This design was run with modified .lib files in place of the original ASAP7 PDK's. Gate delays, capacitances and power were changed (see the excerpt below), so these are not the results of the original ASAP7. The PDK's .lef, .gds and wire RC files are unchanged.

<file path="config.mk">
export PLATFORM = asap7
export DESIGN_NAME = data_cache
export DESIGN_NICKNAME = d
export VERILOG_FILES = /design/src/rtl/data_cache.sv
export SDC_FILE = /design/constraint.sdc
export NUM_CORES = 2
export LEC_CHECK = 0
export ABC_AREA = 0
export BUFFER_PORTS_ARGS = -buffer_cell BUFx2_ASAP7_75t_R
export CAP_MARGIN = 20
export CORE_UTILIZATION = 40
export CORNER = TC
export CTS_CLUSTER_DIAMETER = 40
export DETAILED_ROUTE_END_ITERATION = 16
export PLACE_DENSITY = 0.55
export SLEW_MARGIN = 15
export SYNTH_ARGS = -nofsm -noshare
export SYNTH_HDL_FRONTEND = slang
export SYNTH_SLANG_ARGS = --single-unit
export TC_NLDM_LIB_FILES = /design/modified/asap7sc7p5t_AO_RVT_TT_nldm_211120.lib /design/modified/asap7sc7p5t_INVBUF_RVT_TT_nldm_220122.lib /design/modified/asap7sc7p5t_OA_RVT_TT_nldm_211120.lib /design/modified/asap7sc7p5t_SIMPLE_RVT_TT_nldm_211120.lib /design/modified/asap7sc7p5t_SEQ_RVT_TT_nldm_220123.lib
</file>
<file path="constraint.sdc">
# times in ps, capacitances in fF
create_clock -name clk -period 830 [get_ports clk]
set_clock_uncertainty 5 [all_clocks]
set_input_delay 166 -clock clk [delete_from_list [all_inputs] [get_ports clk]]
set_output_delay 166 -clock clk [all_outputs]
set_load 0.5 [all_outputs]
</file>
<file path="src/rtl/data_cache.sv">
// Direct-mapped, write-through, write-no-allocate data cache in front of main_memory.
// Read hits return combinationally; misses refill a full 4-word line over the block port.
`timescale 1ns/1ps
module data_cache #(
  parameter int add_width  = 10,
  parameter int data_width = 32,
  parameter int num_lines  = 16
) (
  input  logic                    clk,
  input  logic                    rst_n,
  input  logic [add_width-1:0]    cpu_add,
  input  logic                    cpu_read,
  input  logic                    cpu_write,
  input  logic [data_width-1:0]   cpu_write_data,
  output logic [data_width-1:0]   cpu_read_data,
  output logic                    stall,
  output logic [add_width-1:0]    mem_add,
  output logic [data_width-1:0]   mem_write_data,
  output logic                    mem_read,
  output logic                    mem_write,
  input  logic [4*data_width-1:0] mem_read_data,
  input  logic                    ready_to_read,
  input  logic                    finished_writing
);
  localparam int IDX_W  = $clog2(num_lines);
  localparam int TAG_W  = add_width - IDX_W - 2;
  localparam int LINE_W = 4 * data_width;

  typedef enum logic [2:0] {IDLE, RD_MEM, RD_FILL, WR_MEM, WR_DONE} state_t;

  state_t                state_q;
  logic [1:0]            beat_q;
  logic [num_lines-1:0]  valid_q;
  logic [TAG_W-1:0]      tag_q  [num_lines];
  logic [LINE_W-1:0]     line_q [num_lines];
  logic [add_width-1:0]  req_add_q;
  logic [data_width-1:0] req_data_q;
  logic                  mem_read_q;
  logic                  mem_write_q;

  logic [1:0]            cpu_off;
  logic [IDX_W-1:0]      cpu_idx;
  logic [TAG_W-1:0]      cpu_tag;
  logic [1:0]            req_off;
  logic [IDX_W-1:0]      req_idx;
  logic [TAG_W-1:0]      req_tag;
  logic                  cpu_hit;
  logic                  req_hit;
  logic [data_width-1:0] rd_word;

  assign cpu_off = cpu_add[1:0];
  assign cpu_idx = cpu_add[IDX_W+1:2];
  assign cpu_tag = cpu_add[add_width-1:IDX_W+2];
  assign req_off = req_add_q[1:0];
  assign req_idx = req_add_q[IDX_W+1:2];
  assign req_tag = req_add_q[add_width-1:IDX_W+2];

  assign cpu_hit = valid_q[cpu_idx] && (tag_q[cpu_idx] == cpu_tag);
  assign req_hit = valid_q[req_idx] && (tag_q[req_idx] == req_tag);

  assign mem_add        = req_add_q;
  assign mem_write_data = req_data_q;
  assign mem_read       = mem_read_q;
  assign mem_write      = mem_write_q;

  always_comb begin
    rd_word = '0;
    for (int w = 0; w < 4; w++) begin
      if (cpu_off == w[1:0]) rd_word = line_q[cpu_idx][w*data_width +: data_width];
    end
  end

  // A store holds the CPU until the memory confirms it; a read only stalls on a miss.
  always_comb begin
    stall         = 1'b1;
    cpu_read_data = '0;
    case (state_q)
      IDLE: begin
        if (cpu_write) begin
          stall = 1'b1;
        end else if (cpu_read) begin
          stall = !cpu_hit;
          if (cpu_hit) cpu_read_data = rd_word;
        end else begin
          stall = 1'b0;
        end
      end
      WR_DONE: stall = !finished_writing;
      default: stall = 1'b1;
    endcase
  end

  always_ff @(posedge clk or negedge rst_n) begin
    if (!rst_n) begin
      state_q     <= IDLE;
      beat_q      <= 2'd0;
      valid_q     <= '0;
      req_add_q   <= '0;
      req_data_q  <= '0;
      mem_read_q  <= 1'b0;
      mem_write_q <= 1'b0;
    end else begin
      case (state_q)
        IDLE: begin
          beat_q <= 2'd0;
          if (cpu_write) begin
            req_add_q   <= cpu_add;
            req_data_q  <= cpu_write_data;
            mem_write_q <= 1'b1;
            state_q     <= WR_MEM;
          end else if (cpu_read && !cpu_hit) begin
            req_add_q  <= {cpu_add[add_width-1:2], 2'b00};
            mem_read_q <= 1'b1;
            state_q    <= RD_MEM;
          end
        end
        RD_MEM: begin
          beat_q <= beat_q + 2'd1;
          if (beat_q == 2'd3) begin
            mem_read_q <= 1'b0;
            state_q    <= RD_FILL;
          end
        end
        RD_FILL: begin
          beat_q <= 2'd0;
          if (ready_to_read) begin
            valid_q[req_idx] <= 1'b1;
            state_q          <= IDLE;
          end else begin
            // Memory counter out of step: replay the full 4-cycle strobe.
            mem_read_q <= 1'b1;
            state_q    <= RD_MEM;
          end
        end
        WR_MEM: begin
          beat_q <= beat_q + 2'd1;
          if (beat_q == 2'd3) begin
            mem_write_q <= 1'b0;
            state_q     <= WR_DONE;
          end
        end
        WR_DONE: begin
          beat_q <= 2'd0;
          if (finished_writing) begin
            state_q <= IDLE;
          end else begin
            mem_write_q <= 1'b1;
            state_q     <= WR_MEM;
          end
        end
        default: state_q <= IDLE;
      endcase
    end
  end

  // Line data and tags carry no reset; valid bits alone decide whether they are used.
  always_ff @(posedge clk) begin
    if (state_q == RD_FILL && ready_to_read) begin
      tag_q[req_idx]  <= req_tag;
      line_q[req_idx] <= mem_read_data;
    end else if (state_q == WR_DONE && finished_writing && req_hit) begin
      for (int w = 0; w < 4; w++) begin
        if (req_off == w[1:0]) line_q[req_idx][w*data_width +: data_width] <= req_data_q;
      end
    end
  end

endmodule

</file>
<file path="asap7_excerpts/config.mk">
# Some lines of asap7/config.mk
# The design's config.mk overrides what is set with ?=.
export DONT_USE_CELLS          = *x1p*_ASAP7* *xp*_ASAP7*
export DONT_USE_CELLS          += SDF* ICG*
export IO_PLACER_H             ?= M4
export IO_PLACER_V             ?= M5
export MIN_ROUTING_LAYER       ?= M2
export MIN_CLK_ROUTING_LAYER   ?= M4
export MAX_ROUTING_LAYER       ?= M7
</file>
<file path="asap7_excerpts/tech.lef">
# Some lines of asap7/lef/asap7_tech_1x_201209.lef
LAYER M2
  TYPE ROUTING ;
  DIRECTION HORIZONTAL ;
  WIDTH 0.018 ;
  PITCH 0.045 0.036 ;
END M2
LAYER M3
  TYPE ROUTING ;
  DIRECTION VERTICAL ;
  PITCH 0.036 ;
  WIDTH 0.018 ;
END M3
LAYER M4
  TYPE ROUTING ;
  DIRECTION HORIZONTAL ;
  PITCH 0.048 ;
  WIDTH 0.024 ;
END M4
LAYER M5
  TYPE ROUTING ;
  DIRECTION VERTICAL ;
  PITCH 0.048 ;
  WIDTH 0.024 ;
END M5
LAYER M6
  TYPE ROUTING ;
  DIRECTION HORIZONTAL ;
  PITCH 0.064 ;
  WIDTH 0.032 ;
END M6
LAYER M7
  TYPE ROUTING ;
  DIRECTION VERTICAL ;
  PITCH 0.064 ;
  WIDTH 0.032 ;
  TYPE ROUTING ;
  DIRECTION VERTICAL ;
END M7
# Some lines of asap7/lef/asap7sc7p5t_28_R_1x_220121a.lef
SITE asap7sc7p5t
  CLASS CORE ;
  SIZE 0.054 BY 0.270 ;
END asap7sc7p5t
</file>
<file path="asap7_excerpts/setRC.tcl">
# Some lines of asap7/setRC.tcl
# Resistance in kohm and capacitance in fF, per um of wire. Final timing uses extracted values instead.
set_layer_rc -layer M2 -resistance 4.62311E-02 -capacitance 1.84542E-01
set_layer_rc -layer M3 -resistance 3.63251E-02 -capacitance 1.53955E-01
set_layer_rc -layer M4 -resistance 2.03083E-02 -capacitance 1.89434E-01
set_layer_rc -layer M5 -resistance 1.93005E-02 -capacitance 1.71593E-01
set_layer_rc -layer M6 -resistance 1.18619E-02 -capacitance 1.76146E-01
set_layer_rc -layer M7 -resistance 1.25311E-02 -capacitance 1.47030E-01
set_wire_rc -signal -resistance 3.23151E-02 -capacitance 1.73323E-01
set_wire_rc -clock -resistance 5.13971E-02 -capacitance 1.44549E-01
</file>
<file path="asap7_excerpts/modified/cells.lib">
/* Modified .lib (not the original ASAP7 values) */
/* Excerpt of the modified library that the flow read. Cells: for some kinds of gate, the type with
   the most total area after synthesis. Some cells of the worst setup path after synthesis are
   included. Some of that path's arcs have their delay table, with only the index points near the
   path's slews and loads. Of an arc's conditions, only those that set its delay on the path are
   kept. Further tables are examples, with their first few index points only. All files have the
   units and conditions of the first. Everything else is left out. */
/* /design/modified/asap7sc7p5t_AO_RVT_TT_nldm_211120.lib (modified) */
library (asap7sc7p5t_AO_RVT_TT_nldm_211120) {
  delay_model : table_lookup;
  capacitive_load_unit (1,ff);
  leakage_power_unit : "1pW";
  time_unit : "1ps";
  voltage_unit : "1V";
  input_threshold_pct_fall : 50;
  input_threshold_pct_rise : 50;
  nom_voltage : 0.7;
  output_threshold_pct_fall : 50;
  output_threshold_pct_rise : 50;
  slew_lower_threshold_pct_fall : 10;
  slew_lower_threshold_pct_rise : 10;
  slew_upper_threshold_pct_fall : 90;
  slew_upper_threshold_pct_rise : 90;
  lu_table_template (delay_template_7x7_x1) {
    variable_1 : input_net_transition;
    variable_2 : total_output_net_capacitance;
  }
  power_lut_template (power_template_7x7_x1) {
    variable_1 : input_transition_time;
    variable_2 : total_output_net_capacitance;
  }
  cell (AO21x1_ASAP7_75t_R) {
    area : 0.08748;
    leakage_power () {
      value : 124.973;
    }
    pin (Y) {
      direction : output;
      function : "(A1 * A2) + (B)";
      internal_power () {
        related_pin : "B";
        when : "(!A1 * !A2)";
        rise_power (power_template_7x7_x1) {
          index_1 ("5, 10, 20");
          index_2 ("0.72, 1.44");
          values ( \
            "0.170812, 0.177663", \
            "0.163781, 0.170246", \
            "0.156893, 0.162341" \
          );
        }
      }
    }
    pin (A1) {
      direction : input;
      capacitance : 0.561585;
    }
    pin (A2) {
      direction : input;
      capacitance : 0.57572;
    }
    pin (B) {
      direction : input;
      capacitance : 0.576444;
    }
  }
  cell (AO32x1_ASAP7_75t_R) {
    area : 0.11664;
    pin (Y) {
      direction : output;
      function : "(A1 * A2 * A3) + (B1 * B2)";
      timing () {
        related_pin : "B2";
        timing_sense : positive_unate;
        timing_type : combinational;
        when : "(A1 * A2 * !A3 * B1)";
        cell_fall (delay_template_7x7_x1) {
          index_1 ("20, 40, 80");
          index_2 ("1.44, 2.88");
          values ( \
            "51.3436, 59.3884", \
            "60.7216, 68.6748", \
            "75.7105, 83.9713" \
          );
        }
      }
    }
    pin (A1) {
      direction : input;
      capacitance : 0.507423;
    }
    pin (A2) {
      direction : input;
      capacitance : 0.421041;
    }
    pin (A3) {
      direction : input;
      capacitance : 0.46998;
    }
    pin (B1) {
      direction : input;
      capacitance : 0.447482;
    }
    pin (B2) {
      direction : input;
      capacitance : 0.405144;
    }
  }
}
/* /design/modified/asap7sc7p5t_INVBUF_RVT_TT_nldm_220122.lib (modified) */
library (asap7sc7p5t_INVBUF_RVT_TT_nldm_211120) {
  lu_table_template (delay_template_7x7_x1) {
    variable_1 : input_net_transition;
    variable_2 : total_output_net_capacitance;
  }
  cell (BUFx2_ASAP7_75t_R) {
    area : 0.0729;
    leakage_power () {
      value : 92.7697;
    }
    pin (Y) {
      direction : output;
      function : "A";
      timing () {
        related_pin : "A";
        timing_sense : positive_unate;
        timing_type : combinational;
        cell_rise (delay_template_7x7_x1) {
          index_1 ("10, 20, 40, 80");
          index_2 ("1.44, 2.88, 5.76");
          values ( \
            "20.4533, 24.0012, 30.6514", \
            "23.9843, 27.5562, 34.0579", \
            "29.8394, 33.5232, 40.0927", \
            "37.7735, 41.567, 48.1842" \
          );
        }
        cell_fall (delay_template_7x7_x1) {
          index_1 ("5, 10, 20");
          index_2 ("2.88, 5.76");
          values ( \
            "23.2391, 28.9229", \
            "25.0827, 30.7671", \
            "28.9646, 34.5767" \
          );
        }
      }
    }
    pin (A) {
      direction : input;
      capacitance : 0.475508;
    }
  }
  cell (INVx1_ASAP7_75t_R) {
    area : 0.04374;
    leakage_power () {
      value : 63.4369;
    }
    pin (Y) {
      direction : output;
      function : "!A";
      timing () {
        related_pin : "A";
        timing_sense : negative_unate;
        timing_type : combinational;
        cell_rise (delay_template_7x7_x1) {
          index_1 ("5, 10, 20");
          index_2 ("0.72, 1.44, 2.88, 5.76");
          values ( \
            "12.0184, 17.1238, 27.1014, 46.9375", \
            "15.1369, 20.2117, 30.1244, 50.0041", \
            "20.1722, 26.5674, 36.8264, 56.4761" \
          );
        }
      }
    }
    pin (A) {
      direction : input;
      capacitance : 0.570334;
    }
  }
}
/* /design/modified/asap7sc7p5t_OA_RVT_TT_nldm_211120.lib (modified) */
library (asap7sc7p5t_OA_RVT_TT_nldm_211120) {
  lu_table_template (delay_template_7x7_x1) {
    variable_1 : input_net_transition;
    variable_2 : total_output_net_capacitance;
  }
  power_lut_template (power_template_7x7_x1) {
    variable_1 : input_transition_time;
    variable_2 : total_output_net_capacitance;
  }
  cell (OA21x2_ASAP7_75t_R) {
    area : 0.10206;
    pin (Y) {
      direction : output;
      function : "(A1 * B) + (A2 * B)";
      timing () {
        related_pin : "B";
        timing_sense : positive_unate;
        timing_type : combinational;
        when : "(A1 * !A2)";
        cell_rise (delay_template_7x7_x1) {
          index_1 ("10, 20, 40");
          index_2 ("1.44, 2.88, 5.76");
          values ( \
            "27.3029, 31.6773, 39.285", \
            "30.0266, 34.394, 41.9878", \
            "34.8613, 39.2818, 46.9422" \
          );
        }
      }
    }
    pin (A1) {
      direction : input;
      capacitance : 0.454841;
    }
    pin (A2) {
      direction : input;
      capacitance : 0.479611;
    }
    pin (B) {
      direction : input;
      capacitance : 0.469576;
    }
  }
  cell (OAI22x1_ASAP7_75t_R) {
    area : 0.1458;
    leakage_power () {
      value : 102.048;
    }
    pin (Y) {
      direction : output;
      function : "(!A1 * !A2) + (!B1 * !B2)";
      internal_power () {
        related_pin : "B2";
        when : "(!A1 * A2 * !B1)";
        rise_power (power_template_7x7_x1) {
          index_1 ("5, 10");
          index_2 ("0.72, 1.44");
          values ( \
            "0.658554, 0.659992", \
            "0.648129, 0.64838" \
          );
        }
      }
    }
    pin (A1) {
      direction : input;
      capacitance : 0.877621;
    }
    pin (A2) {
      direction : input;
      capacitance : 0.990724;
    }
    pin (B1) {
      direction : input;
      capacitance : 0.802573;
    }
    pin (B2) {
      direction : input;
      capacitance : 0.919868;
    }
  }
}
/* /design/modified/asap7sc7p5t_SIMPLE_RVT_TT_nldm_211120.lib (modified) */
library (asap7sc7p5t_SIMPLE_RVT_TT_nldm_211120) {
  lu_table_template (delay_template_7x7_x1) {
    variable_1 : input_net_transition;
    variable_2 : total_output_net_capacitance;
  }
  cell (AND2x2_ASAP7_75t_R) {
    area : 0.08748;
    leakage_power () {
      value : 86.8759;
    }
    pin (Y) {
      direction : output;
      function : "(A * B)";
    }
    pin (A) {
      direction : input;
      capacitance : 0.44466;
    }
    pin (B) {
      direction : input;
      capacitance : 0.484216;
    }
  }
  cell (AND3x1_ASAP7_75t_R) {
    area : 0.08748;
    pin (Y) {
      direction : output;
      function : "(A * B * C)";
      timing () {
        related_pin : "B";
        timing_sense : positive_unate;
        timing_type : combinational;
        cell_rise (delay_template_7x7_x1) {
          index_1 ("10, 20, 40");
          index_2 ("1.44, 2.88");
          values ( \
            "34.5206, 42.5218", \
            "37.2987, 45.2886", \
            "42.2851, 50.3968" \
          );
        }
      }
    }
    pin (A) {
      direction : input;
      capacitance : 0.542575;
    }
    pin (B) {
      direction : input;
      capacitance : 0.508774;
    }
    pin (C) {
      direction : input;
      capacitance : 0.508107;
    }
  }
  cell (NAND2x1_ASAP7_75t_R) {
    area : 0.08748;
    leakage_power () {
      value : 107.658;
    }
    pin (Y) {
      direction : output;
      function : "(!A) + (!B)";
      timing () {
        related_pin : "A";
        timing_sense : negative_unate;
        timing_type : combinational;
        cell_rise (delay_template_7x7_x1) {
          index_1 ("5, 10");
          index_2 ("0.72, 1.44");
          values ( \
            "12.7638, 16.4098", \
            "14.8738, 18.6394" \
          );
        }
      }
    }
    pin (A) {
      direction : input;
      capacitance : 0.950576;
    }
    pin (B) {
      direction : input;
      capacitance : 0.950718;
    }
  }
  cell (NOR2x1_ASAP7_75t_R) {
    area : 0.08748;
    leakage_power () {
      value : 50.0583;
    }
    pin (Y) {
      direction : output;
      function : "(!A * !B)";
      timing () {
        related_pin : "A";
        timing_sense : negative_unate;
        timing_type : combinational;
        cell_rise (delay_template_7x7_x1) {
          index_1 ("5, 10, 20");
          index_2 ("0.72, 1.44");
          values ( \
            "17.4728, 22.7547", \
            "20.3035, 25.6272", \
            "24.7979, 30.7217" \
          );
        }
      }
    }
    pin (A) {
      direction : input;
      capacitance : 0.730993;
    }
    pin (B) {
      direction : input;
      capacitance : 0.742541;
    }
  }
  cell (OR3x1_ASAP7_75t_R) {
    area : 0.08748;
    leakage_power () {
      value : 126.447;
    }
    pin (Y) {
      direction : output;
      function : "(A) + (B) + (C)";
      timing () {
        related_pin : "A";
        timing_sense : positive_unate;
        timing_type : combinational;
        cell_rise (delay_template_7x7_x1) {
          index_1 ("5, 10");
          index_2 ("0.72, 1.44, 2.88");
          values ( \
            "21.1545, 26.0204, 35.2673", \
            "23.8188, 28.6755, 37.9371" \
          );
        }
      }
    }
    pin (A) {
      direction : input;
      capacitance : 0.461377;
    }
    pin (B) {
      direction : input;
      capacitance : 0.431388;
    }
    pin (C) {
      direction : input;
      capacitance : 0.431611;
    }
  }
  cell (TIEHIx1_ASAP7_75t_R) {
    area : 0.04374;
    leakage_power () {
      value : 1.06097;
    }
    pin (H) {
      direction : output;
      function : "1";
    }
  }
  cell (XNOR2x2_ASAP7_75t_R) {
    area : 0.16038;
    leakage_power () {
      value : 281.479;
    }
    pin (Y) {
      direction : output;
      function : "(A * B) + (!A * !B)";
      timing () {
        related_pin : "B";
        timing_sense : negative_unate;
        timing_type : combinational;
        when : "!A";
        cell_rise (delay_template_7x7_x1) {
          index_1 ("20, 40, 80");
          index_2 ("1.44, 2.88, 5.76");
          values ( \
            "45.4839, 50.0781, 58.431", \
            "52.3599, 56.95, 65.2994", \
            "61.8635, 66.4638, 74.76" \
          );
        }
      }
    }
    pin (A) {
      direction : input;
      capacitance : 0.807304;
    }
    pin (B) {
      direction : input;
      capacitance : 0.780489;
    }
  }
}
/* /design/modified/asap7sc7p5t_SEQ_RVT_TT_nldm_220123.lib (modified) */
library (asap7sc7p5t_SEQ_RVT_TT_nldm_220123) {
  lu_table_template (delay_template_7x7) {
    variable_1 : input_net_transition;
    variable_2 : total_output_net_capacitance;
  }
  power_lut_template (passive_power_template_7x1) {
    variable_1 : input_transition_time;
  }
  cell (DFFHQNx1_ASAP7_75t_R) {
    area : 0.2916;
    leakage_power () {
      value : 144.734;
    }
    pin (QN) {
      direction : output;
      function : "IQN";
      timing () {
        related_pin : "CLK";
        timing_sense : non_unate;
        timing_type : rising_edge;
        cell_rise (delay_template_7x7) {
          index_1 ("5, 10, 20");
          index_2 ("0.72, 1.44");
          values ( \
            "80.1744, 88.507", \
            "83.1253, 91.4674", \
            "88.697, 97.0415" \
          );
        }
      }
    }
    pin (CLK) {
      direction : input;
      capacitance : 0.417768;
      internal_power () {
        when : "(!D * !QN)";
        fall_power (passive_power_template_7x1) {
          index_1 ("5, 10");
          values ( \
            "0.757465, 0.752935" \
          );
        }
      }
    }
    pin (D) {
      direction : input;
      capacitance : 0.491763;
    }
    ff (IQN,IQNN) {
      clocked_on : "CLK";
      next_state : "!D";
    }
  }
}
</file>
(results with the modified .lib)
# --- Use of the excerpt's cells after synthesis ---
synth_cells_by_type:
  columns: ["cell", "count", "total_area_um2"]
  rows:
  - ["DFFHQNx1", 2112, 615.859]
  - ["OAI22x1", 2017, 294.079]
  - ["AO21x1", 991, 86.693]
  - ["AND2x2", 851, 74.445]
  - ["BUFx2", 991, 72.244]
  - ["OA21x2", 578, 58.991]
  - ["NAND2x1", 434, 37.966]
  - ["AND3x1", 190, 16.621]
  - ["INVx1", 363, 15.878]
  - ["OR3x1", 159, 13.909]
  - ["NOR2x1", 44, 3.849]
  - ["AO32x1", 10, 1.166]
  - ["XNOR2x2", 3, 0.481]
  - ["TIEHIx1", 1, 0.044]
  - ["other types (26)", 1368, 181.594]
  - ["total", 10112, 1473.819]

# --- Worst setup path after synthesis, arc by arc ---
# Ideal clock, no wire load.
synth_path_start:
  kind: "in2out"
  port_arrival_ps: 166.0
synth_path_arcs:
  columns: ["cell", "pins", "edge_in_out", "input_transition_ps", "fanout", "load_fF", "arc_delay_ps", "t_out_ps"]
  rows:
  - ["BUFx2", "A->Y", "fall->fall", 0.0, 7, 3.46, 22.5, 188.5]
  - ["INVx1", "A->Y", "fall->rise", 17.5, 3, 2.18, 30.2, 218.8]
  - ["BUFx2", "A->Y", "rise->rise", 40.2, 10, 5.58, 39.7, 258.5]
  - ["BUFx2", "A->Y", "rise->rise", 30.9, 10, 4.81, 35.2, 293.7]
  - ["AO21x1", "A2->Y", "rise->rise", 27.3, 1, 0.87, 32.7, 326.4]
  - ["AOI221x1", "A1->Y", "rise->fall", 18.0, 1, 0.40, 24.8, 351.3]
  - ["AO32x1", "B2->Y", "fall->fall", 39.3, 2, 1.49, 60.7, 412.0]
  - ["XNOR2x2", "B->Y", "fall->rise", 24.6, 1, 0.55, 44.2, 456.2]
  - ["AND4x1", "A->Y", "rise->rise", 12.7, 2, 1.25, 38.9, 495.0]
  - ["AND3x1", "B->Y", "rise->rise", 24.0, 5, 1.80, 40.3, 535.3]
  - ["BUFx2", "A->Y", "rise->rise", 27.6, 10, 4.62, 33.8, 569.1]
  - ["BUFx2", "A->Y", "rise->rise", 26.3, 10, 4.70, 33.6, 602.7]
  - ["OA21x2", "B->Y", "rise->rise", 26.6, 1, 0.50, 28.8, 631.4]
synth_path_end:
  t_arrival_ps: 631.4
  required_ps: 659.0
  slack_ps: 27.6

(results with the modified .lib)
==> results.cfg <==
[critical_path]
crit_arrival_ps = 678
r2r_slack_ps = 11
r2r_cells = 12
path_class = in2out
endpoint_kind = primary output
timing.rr.end = line_q[12][33]
cp-start-kind = primary input
worstReg2RegStart = mem_add[3]
worstPathRequired_ps = 659
crit_fanout = 36

[placement]
place_congestion = 0.607
placed_area_um2 = 1480
dp.cells = 10500
place_ws_ps = -22.3
dpl.hpwl_um = 32200
portBuffers = 252

[drt]
wl_m4_um = 6440
routed_wl_um = 50100
drcViolationCount = 0
wl_m3_um = 23600
m2_length_um = 18800
viasPerCell = 10.1
ant_nets = 0
drtIter0Drc = 2275
first_pass_iters = 6
routedWlPerCell_um = 4.66
dr_total_vias = 108000

[floorplanning]
die_area_um2 = 3930
placementRows = 224
core_area_um2 = 3670
io_pins = 253
dieHeight_um = 62.7
die_w_um = 62.7
initial_core_util_pct = 40.2

[cts]
cts_max_level = 4
clockBufferDepth = 4
clk_pin_slew_ps = 16
cts_buffers = 137
cts_sinks = 2177
root_buffer = BUFx16f
cts_tree = done
clk_latency_ps = 133

[global_routing]
grt_pass1_wl_um = 68200
grt.total_usage_pct = 14.6
grt_util_m4_pct = 5.41
grt_max_degree = 60
m3_usage_pct = 28.8
grtUsagem2_pct = 34.6
grt_pass1_vias = 92200
globalRoute.busiestLayer = M2
overflow = 0

[synthesis]
synthXorXnorAreaFrac_pct = 0.0653
synth_comb_area_leader = compound AO/OA/AOI/OAI gates
synth-compound-area-share_pct = 38.4
synth_area_um2 = 1470
synthArstFlopShare_pct = 2.99
synthAdderAreaFrac_pct = 0
synth-main-ff-cell = DFFHQNx1
synth_top_area_share_pct = 41.8
synth_common_cells = DFFHQNx1, OAI22x1, AO21x1, BUFx2, AND2x2
yosysTopAreaCell = DFFHQNx1
syn_inst = 10100
yosysWarnings = 1
synth.avg_cell_area_um2 = 0.146
yosysSeqAreaShare_pct = 43.5
synthDistinctLibCells = 40
yosysMostFrequentCell = DFFHQNx1
ys_ff_latch = 2177
synth.area.top_cells = DFFHQNx1, OAI22x1, AO21x1
synthSimpleGateAreaFrac_pct = 10.2

[timing]
hold_violations = 0
rsz0062_at_grt = yes
finalSetupViolations = 17
worst_pin_slew_ps = 292
max_freq_mhz = 1180
setup_slack_ps = -19.0
maxSlewViolCount = 0
final.min_clock_period_ps = 849
slew_headroom_pct = 8.77
period_share_pct = 102

[power_and_ir_drop]
clkPwrFrac_pct = 22.0
power_frac_comb_pct = 31.3
finalPower_w = 0.0190
peakVddDrop_mv = 4.07
pwr-share-seq_pct = 46.7
power_density_nw_per_um2 = 12200
p_switching_w = 0.00423
p_int_w = 0.0148
swShare_pct = 22.3
p_leak_nw = 925

[finish]
finalNonFillerCells = 10800
drive_gt1_share_pct = 29.8
area_growth_pct = 5.99
diodes = 0
num-nets-final = 10200
final_area_um2 = 1560

[job]
maxCapViolCount = 0

[status]
violations = setup timing
status = finished, violations left

[min_path]
hold_path_class = in2async
## through the flow
stage,TNS [ps],hold WS [ps],utilization [%]
4_1_cts,-361,0.470,42.4
6_report,-129,28.1,42.6
2_1_floorplan,0,75.6,-
3_3_place_gp,-337,78.7,40.4
5_1_grt,-377,13.1,42.6
3_5_place_dp,-164,78.2,40.4
## worst max path at each step
stage | from | end | slack, ps | cells after the start
after global routing | tag_q[2][3] | cpu_read_data[13] | -21 | 11
after CTS | tag_q[2][3] | cpu_read_data[13] | -18 | 11
final | cpu_add[3] | cpu_read_data[9] | -19 | 11
after global placement | cpu_add[3] | cpu_read_data[9] | -22 | 12
after floorplan | cpu_add[2] | cpu_read_data[10] | 28 | 13
after detailed placement | cpu_add[3] | cpu_read_data[9] | -22 | 12
## layout by cell type, fill, tap and decap left out, types with 28 or more instances in the layout
cell type	netlist	final
INVx1	363	351
TIEHIx1	1	65
OAI21x1	458	458
BUFx24	0	131
OR3x1	159	159
AND2x2	851	850
AND3x1	190	185
AO21x1	991	985
AOI21x1	56	56
INVx2	1	32
BUFx4f	4	28
OA211x2	376	376
BUFx3	120	398
BUFx6f	105	255
NOR2x1	44	43
BUFx2	991	247
OA21x2	578	578
AOI22x1	65	65
AO22x1	33	33
NAND2x1	434	434
OAI22x1	2017	2017
DFFASRHQNx1	65	65
DFFHQNx1	2112	2112
## flip-flops by register name (all words and copies together) (netlist names)
register	flops
line_q	2048
state_q	3
tag_q	64
mem_add	10
mem_write	1
mem_write_data	32
valid_q	16
mem_read	1
beat_q	2
## layer usage
metal | part of all wire (%) | up-vias
M1 | - | 36100
M2 | 38 | 63600
M3 | 47 | 7880
M4 | 13 | 664
M5 | 2.4 | 12
M6 | 0.14 | 0
M7 | 0 | -
## logic make-up after synthesis
kind of cell              count (synthesis)
AOI/OAI and AO/OA                      4626
xor gates and xnor gates                  6
buffers and inverters                  1587
DFF                                    2177
other                                     1
and+or+nand+nor                        1715
## critical path, cell delays in order
cell	delay, ps
BUFx8	26
BUFx6f	29
BUFx6f	38
BUFx6f	34
BUFx6f	42
OA211x2	63
OA211x2	38
AO21x2	48
AO32x2	80
OA21x2	41
BUFx2	21
## power groups by stage
stage	Clock, W	Sequential (W)	Combinational, W
floorplan	0	0.00889	0.00513
global placement	0	0.00900	0.00584
detailed placement	0	0.00901	0.00586
CTS	0.00419	0.00887	0.00591
global route	0.00429	0.00895	0.00614
finish	0.00418	0.00887	0.00595
## repair_timing
action | CTS | global route
gates resized for setup | 34 | 30
setup endpoints to repair | 33 | 404
endpoints found under the hold margin | 12 | 0
hold buffers | 1 | 0
cloned | 0 | 3
setup buffers | 12 | 34
pin swaps | 8 | 16
## cell type report
cell class,instances,area [um^2]
Fill cell,16800,2110
Multi-Input combinational cell,6347,719
Sequential cell,2177,640
Timing Repair Buffer,896,91.4
Clock buffer,192,67.1
Tap cell,674,19.7
Inverter,365,16.4
Clock inverter,45,5.25
Tie cell,65,2.84
(Power assumes the default switching activity.)
